### src/rtl/lcd_bus_writer.sv
// Byte-level HD44780 bus driver: a valid/ready byte in, an RS/E/D8 write cycle out.
// Sequences power-up delay, setup, enable pulse, hold and execution wait.
module lcd_bus_writer #(
    parameter int POR_CYC        = 750000,
    parameter int SETUP_CYC      = 2,
    parameter int E_HIGH_CYC     = 12,
    parameter int HOLD_CYC       = 1,
    parameter int SHORT_WAIT_CYC = 2000,
    parameter int LONG_WAIT_CYC  = 82000
) (
    input  logic       clk,
    input  logic       reset,
    input  logic       req_valid,
    output logic       req_ready,
    input  logic       req_rs,
    input  logic [7:0] req_data,
    output logic       busy,
    output logic       LCD_RS,
    output logic       LCD_E,
    output logic [7:0] LCD_D
);

    function automatic int max_of(input int a, input int b);
        return (a > b) ? a : b;
    endfunction

    localparam int MAX_CYC = max_of(max_of(max_of(POR_CYC, SETUP_CYC), max_of(E_HIGH_CYC, HOLD_CYC)),
                                    max_of(SHORT_WAIT_CYC, LONG_WAIT_CYC));
    localparam int CNT_W = $clog2(MAX_CYC + 1);

    localparam logic [CNT_W-1:0] POR_LAST   = CNT_W'(POR_CYC - 1);
    localparam logic [CNT_W-1:0] SETUP_LAST = CNT_W'(SETUP_CYC - 1);
    localparam logic [CNT_W-1:0] EHIGH_LAST = CNT_W'(E_HIGH_CYC - 1);
    localparam logic [CNT_W-1:0] HOLD_LAST  = CNT_W'(HOLD_CYC - 1);
    localparam logic [CNT_W-1:0] SHORT_LAST = CNT_W'(SHORT_WAIT_CYC - 1);
    localparam logic [CNT_W-1:0] LONG_LAST  = CNT_W'(LONG_WAIT_CYC - 1);
    localparam logic [CNT_W-1:0] CNT_ZERO   = CNT_W'(0);
    localparam logic [CNT_W-1:0] CNT_ONE    = CNT_W'(1);

    typedef enum logic [2:0] {
        ST_POWERUP = 3'd0,
        ST_IDLE    = 3'd1,
        ST_SETUP   = 3'd2,
        ST_E_HIGH  = 3'd3,
        ST_HOLD    = 3'd4,
        ST_WAIT    = 3'd5
    } state_t;

    // Clear display (0x01) and return home (0x02/0x03) need the long execution time.
    function automatic logic is_long_cmd(input logic rs, input logic [7:0] d);
        return (rs == 1'b0) && (d[7:2] == 6'd0) && (d != 8'h00);
    endfunction

    state_t           state_q, state_d;
    logic [CNT_W-1:0] cnt_q, cnt_d;
    logic             ready_q, ready_d;
    logic             busy_q, busy_d;
    logic             e_q, e_d;
    logic             rs_q, rs_d;
    logic [7:0]       d_q, d_d;

    // State register and registered bus outputs; reset also forces E low at once.
    always_ff @(posedge clk or posedge reset) begin
        if (reset) begin
            state_q <= ST_POWERUP;
            cnt_q   <= CNT_ZERO;
            ready_q <= 1'b0;
            busy_q  <= 1'b1;
            e_q     <= 1'b0;
            rs_q    <= 1'b0;
            d_q     <= 8'h00;
        end else begin
            state_q <= state_d;
            cnt_q   <= cnt_d;
            ready_q <= ready_d;
            busy_q  <= busy_d;
            e_q     <= e_d;
            rs_q    <= rs_d;
            d_q     <= d_d;
        end
    end

    // Next-state sequencing; the power-up phase counts up from the reset value,
    // every later phase loads its length minus one and counts down to zero.
    always_comb begin
        state_d = state_q;
        cnt_d   = cnt_q;
        rs_d    = rs_q;
        d_d     = d_q;

        case (state_q)
            ST_POWERUP: begin
                if (cnt_q == POR_LAST) begin
                    state_d = ST_IDLE;
                    cnt_d   = CNT_ZERO;
                end else begin
                    cnt_d = cnt_q + CNT_ONE;
                end
            end
            ST_IDLE: begin
                if (req_valid && ready_q) begin
                    state_d = ST_SETUP;
                    cnt_d   = SETUP_LAST;
                    rs_d    = req_rs;
                    d_d     = req_data;
                end else begin
                    cnt_d = CNT_ZERO;
                end
            end
            ST_SETUP: begin
                if (cnt_q == CNT_ZERO) begin
                    state_d = ST_E_HIGH;
                    cnt_d   = EHIGH_LAST;
                end else begin
                    cnt_d = cnt_q - CNT_ONE;
                end
            end
            ST_E_HIGH: begin
                if (cnt_q == CNT_ZERO) begin
                    state_d = ST_HOLD;
                    cnt_d   = HOLD_LAST;
                end else begin
                    cnt_d = cnt_q - CNT_ONE;
                end
            end
            ST_HOLD: begin
                if (cnt_q == CNT_ZERO) begin
                    state_d = ST_WAIT;
                    cnt_d   = is_long_cmd(rs_q, d_q) ? LONG_LAST : SHORT_LAST;
                end else begin
                    cnt_d = cnt_q - CNT_ONE;
                end
            end
            ST_WAIT: begin
                if (cnt_q == CNT_ZERO) begin
                    state_d = ST_IDLE;
                    cnt_d   = CNT_ZERO;
                end else begin
                    cnt_d = cnt_q - CNT_ONE;
                end
            end
            default: begin
                state_d = ST_POWERUP;
                cnt_d   = CNT_ZERO;
            end
        endcase

        // Strobe/handshake outputs follow the state they will be registered with.
        ready_d = (state_d == ST_IDLE);
        busy_d  = (state_d != ST_IDLE);
        e_d     = (state_d == ST_E_HIGH);
    end

    assign req_ready = ready_q;
    assign busy      = busy_q;
    assign LCD_E     = e_q;
    assign LCD_RS    = rs_q;
    assign LCD_D     = d_q;

endmodule

### config.mk
export PLATFORM = asap7
export DESIGN_NAME = lcd_bus_writer
export DESIGN_NICKNAME = d
export VERILOG_FILES = /design/src/rtl/lcd_bus_writer.sv
export SDC_FILE = /design/constraint.sdc
export NUM_CORES = 1
export LEC_CHECK = 0
export ABC_AREA = 1
export BUFFER_PORTS_ARGS = -buffer_cell BUFx2_ASAP7_75t_R
export CELL_PAD_IN_SITES_DETAIL_PLACEMENT = 0
export CELL_PAD_IN_SITES_GLOBAL_PLACEMENT = 2
export CORE_UTILIZATION = 36
export CORNER = BC
export CTS_CLUSTER_SIZE = 12
export DETAILED_ROUTE_END_ITERATION = 12
export HOLD_SLACK_MARGIN = 6.0
export PLACE_DENSITY = 0.75
export SYNTH_ARGS = -nofsm -noshare
export SYNTH_HDL_FRONTEND = slang
export SYNTH_SLANG_ARGS = --single-unit
### constraint.sdc
# times in ps, capacitances in fF
create_clock -name clk -period 200 [get_ports clk]
set_input_delay 40 -clock clk [delete_from_list [all_inputs] [get_ports clk]]
set_output_delay 40 -clock clk [all_outputs]
set_load 0.5 [all_outputs]
==> results of run 1 <==
## Yosys cell counts (6+ instances only)
cell type / instances / area, um^2
NAND2x1: 54 / 4.72
NOR2x1: 50 / 4.37
INVx1: 47 / 2.06
DFFASRHQNx1: 35 / 13.3
OAI21x1: 22 / 2.57
AO21x1: 21 / 1.84
NAND3x1: 13 / 2.08
XOR2x2: 12 / 1.92
NAND2x2: 11 / 1.60
AND2x2: 9 / 0.787
AND3x1: 8 / 0.700
AOI21x1: 8 / 0.933
BUFx2: 6 / 0.437
NOR2x2: 6 / 0.875
## worst reg2reg max path, delay by kind of cell, from the launching register on
family | cells | stage delay [ps]
AND/OR/NAND/NOR | 5 | 87
flip-flops | 1 | 54
AO/OA/AOI/OAI | 3 | 27
buffers and inverters | 1 | 18
## stage by stage
step	TNS, ps	power (uW)	utilization	hold slack, ps
floorplan	-202	1520	-	42.9
global placement	0	1830	0.448	54.7
detailed placement	0	1830	0.448	55.0
CTS	0	2040	0.456	8.39
global route	-49.0	2160	0.470	7.92
finish	0	2070	0.470	9.79
## power groups by stage
stage | clock (uW) | combinational, uW | sequential, uW
2_1_floorplan | 0 | 1040 | 482
3_3_place_gp | 0 | 1340 | 491
3_5_place_dp | 0 | 1340 | 492
4_1_cts | 212 | 1340 | 485
5_1_grt | 219 | 1450 | 494
6_report | 207 | 1380 | 483
## sequential cells by signal (all words and copies together), names as in the netlist
| register | flops |
|---|---|
| LCD_E | 1 |
| req_ready | 1 |
| cnt_q | 20 |
| state_q | 3 |
| LCD_RS | 1 |
| busy | 1 |
| LCD_D | 8 |
## metal layers
layer | global-route usage | vias to the layer above | part of all wire
M7 | 0 | - | 0
M6 | 0 | 0 | 0
M5 | 0.0140 | 0 | 0.016
M4 | 0.0177 | 11 | 0.049
M3 | 0.130 | 69 | 0.51
M2 | 0.144 | 1581 | 0.42
M1 | - | 1206 | -
## cell families (layout without fill, tap and decap cells)
logic type,count (synthesis),count (layout),share of synthesized area
AO/OA/AOI/OAI,60,60,0.156
flip-flops,35,35,0.316
AND/OR/NAND/NOR,159,159,0.390
buffers and inverters,62,138,0.0843
XOR/XNOR,14,14,0.0537
other,1,35,0.00104
## how the worst max path moves through the flow
stage                          end  slack, ps  depth (start not counted)
2_1_floorplan   cnt_q[9]$_DFF_PP0_        -19                          8
3_3_place_gp    cnt_q[8]$_DFF_PP0_          5                          8
3_5_place_dp    cnt_q[8]$_DFF_PP0_          1                          8
4_1_cts         cnt_q[8]$_DFF_PP0_        0.4                          8
5_1_grt        cnt_q[14]$_DFF_PP0_         -7                          9
6_report       cnt_q[15]$_DFF_PP0_          1                          9
## cell type report
cell class                 count  area (um^2)  area share
timing repair buffer          81         7.25       0.136
sequential                    35         13.3       0.249
inverter                      50         2.26      0.0425
clock buffer                   7        0.919      0.0173
tap                           78         2.27      0.0427
multi-input combinational    233         25.7       0.483
tie                           35         1.53      0.0288
## repair_timing
| action | 4_1_cts | 5_1_grt |
|---|---|---|
| gates resized for setup | 0 | 13 |
| pin swaps | 1 | 13 |
| setup endpoints to repair | 1 | 16 |
| setup buffers | 0 | 10 |
==> impl_metrics.toml, run 1 <==
[run_status]
outcome = "finished, final reports clean"

[job]
maxCapViolCount = 0

[timing]
rsz0062_at_grt = "yes"
setup_slack_ps = 1.28
setup_viol = 0
timing.fmax_mhz = 5030
post-route-min-period_ps = 199
finalCritPeriodShare = 0.994
skew_ps = 2.87
worstMarginPinSlew_ps = 88.5
hold_violations = 0
slew_violations = 0
relSlewSlack = 0.723

[placement]
place_ws_ps = 1.13
hpwl_um = 646
placed_cells = 502
io_buffer_count = 23
gp_congestion = 0.552
dpl-instance-area_um2 = 50.7

[clock_network]
h-tree-depth = 2
cts_tree = "done"
insertion_delay_ps = 42
cts.sinks = 35
clkSlewWorstSetupHoldPaths_ps = 17
cts-root-buf = "BUFx4"
numCtsBuffers = 5
cts.path.max_buffers = 2
postCtsHoldBufs = 0

[setup_path]
r2r_setup_slack_ps = 1
r2r-start = "cnt_q[0]$_DFF_PP0_"
crit_fanout = 4
cpPeakStageDelay_ps = 54
crit_required_ps = 228
startpoint = "cnt_q[0]$_DFF_PP0_"
worst_path_dominant_cell_family = "simple AND/OR/NAND/NOR gates"
worstSetupPathType = "flop to flop"
startpoint_type = "flop"
path_cells = "NOR2x1 > NAND2x2 > NOR2x2 > NAND2x2 > NOR2x2 > BUFx6f > AOI21x1 > OAI21x1 > OAI21x1"
cp-end-kind = "flop"
cp.arrival_ps = 227
worst-path-buf-inv = 1
timing.rr.end = "cnt_q[15]$_DFF_PP0_"
cpMaxStageDelayCell = "DFFASRHQNx1"
worst-r2r-cell-count = 9

[worst_hold_path]
hold_class = "primary input to flop"
whs_path_depth = 2
min_from = "req_data[0]"
worstHoldEndpoint = "LCD_D[0]$_DFFE_PP0P_"

[power]
power.internal_uw = 1130
leakagePower_uw = 0.0321
power_switching_uw = 936
swShare = 0.452
power_frac_seq = 0.234
pwr-share-comb = 0.666
p_clk_frac = 0.100
peakVddDrop_v = 0.0139
power_density_nw_per_um2 = 38900

[synthesis]
synth.yosys.seq_area_share = 0.316
ys_warn_count = 1
synth_ff_type = "DFFASRHQNx1"
syn-cell-area_um2 = 42.0
synth-seq-cells = 35
ys_types = 32
async_reset_ff_frac = 1.00
syn_area_per_cell_um2 = 0.127
syn_inst = 331

[global_routing]
grt_pass1_vias = 2806
grt_use_total = 0.0630
grt_max_degree = 36
grt_overflow = 0
grt_pass1_wl_um = 1310

[drt]
wl_m3_um = 409
wl_per_cell_um = 1.54
first_pass_iters = 3
drt_iter0_drc = 19
antenna_left = 0
drt_wl_total_um = 800
routed_via_density = 5.52
vias = 2867
wl_m4_um = 39
drc = 0
wl_m2_um = 338

[cells_and_area]
layout_commonest_cell = "NAND2x1"
final_cells = 519
nets = 453
drive_above_1_share = 0.329
diodes = 0
fin_area_um2 = 53.2
syn_to_final_growth_pct = 26.6
final_cell_mix = "52 x NAND2x1, 49 x BUFx3, 48 x NOR2x1"
n_fill_cell = 660

[die]
die-width_um = 12.8
dieArea_um2 = 164
pin_count = 24
core.rowCount = 39
start_util = 0.372
coreArea_um2 = 113
die_h_um = 12.8
(Power assumes the default switching activity.)
==> run 2: changes to the inputs <==
--- a/config.mk
+++ b/config.mk
@@ -5,7 +5,7 @@
 export SDC_FILE = /design/constraint.sdc
 export NUM_CORES = 1
 export LEC_CHECK = 0
-export ABC_AREA = 1
+export ABC_AREA = 0
 export BUFFER_PORTS_ARGS = -buffer_cell BUFx2_ASAP7_75t_R
 export CELL_PAD_IN_SITES_DETAIL_PLACEMENT = 0
 export CELL_PAD_IN_SITES_GLOBAL_PLACEMENT = 2
@@ -13,6 +13,7 @@
 export CORNER = BC
 export CTS_CLUSTER_SIZE = 12
 export DETAILED_ROUTE_END_ITERATION = 12
+export GPL_TIMING_DRIVEN = 0
 export HOLD_SLACK_MARGIN = 6.0
 export PLACE_DENSITY = 0.75
 export SYNTH_ARGS = -nofsm -noshare
==> run 2 against run 1 <==
Effect of this change:
- the run now ends with setup timing unresolved
- design area is 14% lower
- synthesized cell count is 22% lower
- setup slack worse by 28 ps
- core utilization is 2.5 points higher
- largest cell class unchanged
- flip-flop and latch count stayed put
- wire length is 1.6% higher
- hold slack better by 13 ps
- critical endpoint is now cnt_q[4]$_DFF_PP0_
- global-route usage is 1.2 points higher
- clock power is 16% lower
- critical path type unchanged
- fmax is 12% lower
- critical path depth is 2 lower
==> impl_metrics.toml, run 2 <==
[timing]
setup_viol = 23
skew_ps = 3.72
post-route-min-period_ps = 227
finalCritPeriodShare = 1.13
setup_slack_ps = -26.6
timing.fmax_mhz = 4410
fin_hold_ws_ps = 22.8
hold_violations = 0
relSlewSlack = 0.284
slew_violations = 0
rsz0062_at_grt = "yes"
worstMarginPinSlew_ps = 229

[worst_hold_path]
whs_path_depth = 3
min_from = "req_data[3]"
hold_class = "primary input to flop"
worstHoldEndpoint = "LCD_D[3]$_DFFE_PP0P_"

[cells_and_area]
fin_area_um2 = 45.5
n_fill_cell = 544
diodes = 0
multi_input_area_um2 = 19.3
drive_above_1_share = 0.460
syn_to_final_growth_pct = 32.5
nets = 376
final_cell_mix = "43 x BUFx3, 38 x BUFx2, 35 x DFFASRHQNx1, 35 x TIEHIx1, 28 x INVx1"
layout_commonest_cell = "BUFx3"
regMostFlops = "cnt_q"
largest_register_ffs = 20
seqCellArea_um2 = 13.3

[power]
p_total_uw = 1850
peakVddDrop_v = 0.00915
leakagePower_uw = 0.0280
power_density_nw_per_um2 = 40600

[clock_network]
h-tree-depth = 2
cts-root-buf = "BUFx2"
numCtsBuffers = 5
cts_tree = "done"
cts.path.max_buffers = 2
clkSlewWorstSetupHoldPaths_ps = 26
postCtsHoldBufs = 0
insertion_delay_ps = 39
cts.sinks = 35

[synthesis]
synth.most_common_cell = "DFFASRHQNx1"
ys_warn_count = 1
synthTopCellsByCount = "35 x DFFASRHQNx1, 29 x INVx1, 19 x AND3x1"
synth_top_area_share = 0.386
synth_ff_type = "DFFASRHQNx1"
syn-cell-area_um2 = 34.4
synth.yosys.seq_area_share = 0.386
syn_inst = 258
synth-seq-cells = 35
synth_top_cells_by_area = "DFFASRHQNx1 39%, OA21x2 5.3%, AND3x1 4.8%"
async_reset_ff_frac = 1.00
yosysTopAreaCell = "DFFASRHQNx1"
ys_types = 31
syn_area_per_cell_um2 = 0.133

[die]
die-width_um = 11.8
pin_count = 24
dieArea_um2 = 139
die_h_um = 11.8
start_util = 0.374
core.rowCount = 35
coreArea_um2 = 91.9

[setup_path]
cp-end-kind = "flop"
worstSetupPathType = "flop to flop"
cp.arrival_ps = 263
r2r_setup_slack_ps = -27
crit_required_ps = 236
r2r-start = "cnt_q[1]$_DFF_PP0_"
crit_fanout = 4
startpoint_type = "flop"
timing.rr.end = "cnt_q[4]$_DFF_PP0_"
worst-r2r-cell-count = 7

[drt]
first_pass_iters = 3
vias = 2746
wl_per_cell_um = 1.87
drt_wl_total_um = 813
antenna_left = 0
drc = 0
drt_iter0_drc = 60
routed_via_density = 6.31

[placement]
place_ws_ps = -45.6
gp_congestion = 0.529
dpl-instance-area_um2 = 40.0
io_buffer_count = 23
hpwl_um = 532

[global_routing]
grt_max_degree = 36
grt_overflow = 0
grt_pass1_wl_um = 1300
grt_pass1_vias = 2633
grt_use_total = 0.0745

[run_status]
failed_checks = "setup timing"
outcome = "finished with violations"

[job]
maxCapViolCount = 0
-- run 2: cell types whose count changed after synthesis, sizes merged, moves of 11 or more --
cell,delta
OAI21,-15
OR2,+15
NAND3,-12
NAND2,-49
INV,-21
OA21,+15
AND3,+11
OR3,+14
NOR2,-52
-- run 2: critical path: stages (launching register included) --
cell,delay (ps)
DFFASRHQNx1,53
OR4x2,41
OR5x1,29
OR4x2,39
BUFx6f,17
NAND2x2,14
OA211x2,25
AOI21x1,7
-- run 2: metrics by stage --
stage | TNS (ps) | utilization | std cells
after floorplan | -329 | - | 292
after global placement | -714 | 0.436 | 385
after detailed placement | -698 | 0.436 | 385
after CTS | -349 | 0.486 | 425
after global routing | -442 | 0.496 | 435
final | -349 | 0.496 | 435
-- run 2: worst max-delay path by stage --
stage	startpoint	endpoint	slack (ps)	cells past startpoint
after floorplan	cnt_q[2]$_DFF_PP0_	cnt_q[14]$_DFF_PP0_	-30	6
after global placement	cnt_q[2]$_DFF_PP0_	cnt_q[19]$_DFF_PP0_	-46	6
after detailed placement	cnt_q[2]$_DFF_PP0_	cnt_q[19]$_DFF_PP0_	-46	6
after CTS	cnt_q[0]$_DFF_PP0_	cnt_q[14]$_DFF_PP0_	-29	7
after global routing	cnt_q[1]$_DFF_PP0_	cnt_q[14]$_DFF_PP0_	-29	6
final	cnt_q[1]$_DFF_PP0_	cnt_q[4]$_DFF_PP0_	-27	7
-- run 2: layout make-up --
class,instances,area share
Buffer,17,0.0381
Clock buffer,8,0.0163
Inverter,29,0.0282
Multi-Input combinational cell,175,0.424
Sequential cell,35,0.291
Tap cell,70,0.0448
Tie cell,35,0.0336
Timing Repair Buffer,66,0.123
-- run 2: cells by family (layout without fill, tap and decap cells) --
logic type	after synthesis	count (layout)	synth area share
AOI/OAI and AO/OA	65	65	0.213
xor gates and xnor gates	12	12	0.0560
buffers and inverters	48	120	0.0798
DFF	35	35	0.386
other	1	35	0.00127
and+or+nand+nor	97	98	0.264
-- run 2: what timing repair did --
action	4_1_cts	5_1_grt
gates cloned	2	0
pin swaps	21	20
endpoints found under the hold margin	0	0
setup buffers	30	12
setup endpoints to repair	26	24
gates resized for setup	22	1
-- run 2: power by group --
group / switching [uW] / internal, uW / leakage, uW / total [uW]
clock: 94.1 / 80.2 / 0.000533 / 174
sequential: 64.1 / 390 / 0.00392 / 454
combinational: 572 / 648 / 0.0236 / 1220
total: 730 / 1120 / 0.0280 / 1850
-- run 2: layer usage --
layer	vias to the layer above	part of all wire	GRT usage	wire, um
M4	16	0.059	0.0231	48
M1	1072	-	-	-
M5	0	0.020	0.0157	16
M6	0	0	0	0
M3	102	0.51	0.153	414
M7	-	0	0	0
M2	1556	0.41	0.170	333
==> run 3: changes to the inputs <==
--- a/config.mk
+++ b/config.mk
@@ -9,9 +9,10 @@
 export BUFFER_PORTS_ARGS = -buffer_cell BUFx2_ASAP7_75t_R
 export CELL_PAD_IN_SITES_DETAIL_PLACEMENT = 0
 export CELL_PAD_IN_SITES_GLOBAL_PLACEMENT = 2
+export CORE_MARGIN = 1.2
 export CORE_UTILIZATION = 36
 export CORNER = BC
-export CTS_CLUSTER_SIZE = 12
+export CTS_CLUSTER_SIZE = 40
 export DETAILED_ROUTE_END_ITERATION = 12
 export GPL_TIMING_DRIVEN = 0
 export HOLD_SLACK_MARGIN = 6.0
==> run 3 against run 2 <==
Effect of this change:
- the run still ends with setup timing unresolved
- wire length decreased by 1.8%
- critical path type unchanged
- cell count shrank 0.23%
- clock power hardly changed
- sequential share of layout area grew 0.094 points
- sequential power down 1%
- design area decreased by 0.32%
- via count grew 0.18%
==> impl_metrics.toml, run 3 (synthesis results as in run 2) <==
[clock_network]
insertion_delay_ps = 39
h-tree-depth = 2
postCtsHoldBufs = 0
cts-root-buf = "BUFx2"
clkSlewWorstSetupHoldPaths_ps = 27
cts.path.max_buffers = 2
numCtsBuffers = 5
cts.sinks = 35
cts_tree = "done"

[worst_hold_path]
whs_path_depth = 3
hold_class = "primary input to flop"
worstHoldEndpoint = "LCD_D[3]$_DFFE_PP0P_"
min_from = "req_data[3]"

[setup_path]
path_cells = "BUFx3 > OR4x1 > OR3x2 > OR4x1 > OR3x1 > OAI21x1 > OA21x2"
cp.arrival_ps = 255
cpMaxStageDelayCell = "DFFASRHQNx1"
worst-r2r-cell-count = 7
cp-end-kind = "flop"
r2r_setup_slack_ps = -29
cpPeakStageDelay_ps = 43
worstSetupPathType = "flop to flop"
startpoint = "cnt_q[4]$_DFF_PP0_"
timing.rr.end = "cnt_q[19]$_DFF_PP0_"
crit_top_cell = "OR4x1"
crit_required_ps = 226
r2r-start = "cnt_q[4]$_DFF_PP0_"
startpoint_type = "flop"
crit_fanout = 5

[placement]
hpwl_um = 534
io_buffer_count = 23
gp_congestion = 0.532
dpl-instance-area_um2 = 40.0
place_ws_ps = -44.9

[power]
peakVddDrop_v = 0.0113
leakagePower_uw = 0.0277
power_density_nw_per_um2 = 40800

[drt]
vias = 2751
wl_per_cell_um = 1.84
drt_iter0_drc = 94
routed_via_density = 6.34
first_pass_iters = 4
drt_wl_total_um = 798
antenna_left = 0
drc = 0

[cells_and_area]
fin_area_um2 = 45.4
drive_above_1_share = 0.456
multi_input_area_um2 = 19.3
diodes = 0
layout_commonest_cell = "BUFx3"
fin_util = 0.494
n_fill_cell = 527
final_cell_mix = "42 x BUFx3, 38 x BUFx2, 35 x DFFASRHQNx1, 35 x TIEHIx1, 28 x INVx1"
largest_register_ffs = 20
syn_to_final_growth_pct = 32.0
regMostFlops = "cnt_q"
seqCellArea_um2 = 13.3
nets = 375

[run_status]
outcome = "finished with violations"
failed_checks = "setup timing"

[global_routing]
grt_pass1_vias = 2609
grt_pass1_wl_um = 1270
grt_overflow = 0
grt_use_total = 0.0659
grt_max_degree = 36

[timing]
skew_ps = 4.70
rsz0062_at_grt = "yes"
relSlewSlack = 0.286
timing.fmax_mhz = 4370
post-route-min-period_ps = 229
slew_violations = 0
setup_slack_ps = -28.6
hold_violations = 0
finalCritPeriodShare = 1.14
setup-tns-final_ps = -359
worstMarginPinSlew_ps = 228
setup_viol = 25

[die]
die_h_um = 12.2
pin_count = 24
die-width_um = 12.2
dieArea_um2 = 148
coreArea_um2 = 91.9
core.rowCount = 35
start_util = 0.374

[job]
maxCapViolCount = 0
==> run 3: changes by cell type in the layout (fill, tap and decap cells not counted) <==
cell / change
BUFx12: -1
OR2x2: -1
AND3x2: +1
BUFx6f: -1
AND3x4: -1
BUFx8: +2
OR2x6: +1
OR4x2: -1
OR4x1: +1
BUFx3: -1
==> run 3: layer usage <==
layer  wire length (um)  track usage  vias to the layer above
M6                    0            0                        0
M7                    0            0                        -
M5                   12       0.0129                        0
M2                  311        0.151                     1535
M4                   64       0.0192                       12
M3                  409        0.137                      133
M1                    -            -                     1071
==> run 3: timing repair <==
| item | 4_1_cts | 5_1_grt |
|---|---|---|
| gates resized for setup | 17 | 5 |
| endpoints found under the hold margin | 0 | 0 |
| gates cloned | 3 | 0 |
| setup endpoints to repair | 26 | 26 |
| setup buffers | 22 | 18 |
| pin swaps | 26 | 29 |
==> run 3: how the worst max path moves through the flow <==
stage                          endpoint  slack, ps  cells past startpoint
finish              cnt_q[19]$_DFF_PP0_        -29                      7
global route        cnt_q[18]$_DFF_PP0_        -34                      7
CTS                  cnt_q[4]$_DFF_PP0_        -32                      8
detailed placement  cnt_q[19]$_DFF_PP0_        -45                      6
global placement    cnt_q[19]$_DFF_PP0_        -45                      6
floorplan           cnt_q[14]$_DFF_PP0_        -30                      6
==> run 3: power by group <==
part | switching, uW | internal, uW
Clock | 91.5 | 84.9
Sequential | 59.6 | 390
Combinational | 578 | 648
Total | 729 | 1120
==> run 3: critical path: cells and delay by family, from the launching register on <==
family	cells	cell delay [ps]
AND/OR/NAND/NOR	4	126
AO/OA/AOI/OAI	2	26
buffers and inverters	1	18
flip-flops	1	43
==> run 3: area by class of cell <==
cell class	count	share of cell area
tie	35	0.0337
tap	70	0.0450
inverter	29	0.0283
buffer	17	0.0382
clock buffer	8	0.0174
sequential	35	0.292
multi-input combinational	175	0.425
timing repair buffer	65	0.120
==> run 3: stage by stage <==
step / std cells / hold WS (ps) / total power [uW]
floorplan: 292 / 49.5 / 1310
global placement: 385 / 51.1 / 1460
detailed placement: 385 / 51.4 / 1460
CTS: 418 / 21.9 / 1790
global route: 434 / 20.4 / 1920
finish: 434 / 22.7 / 1850
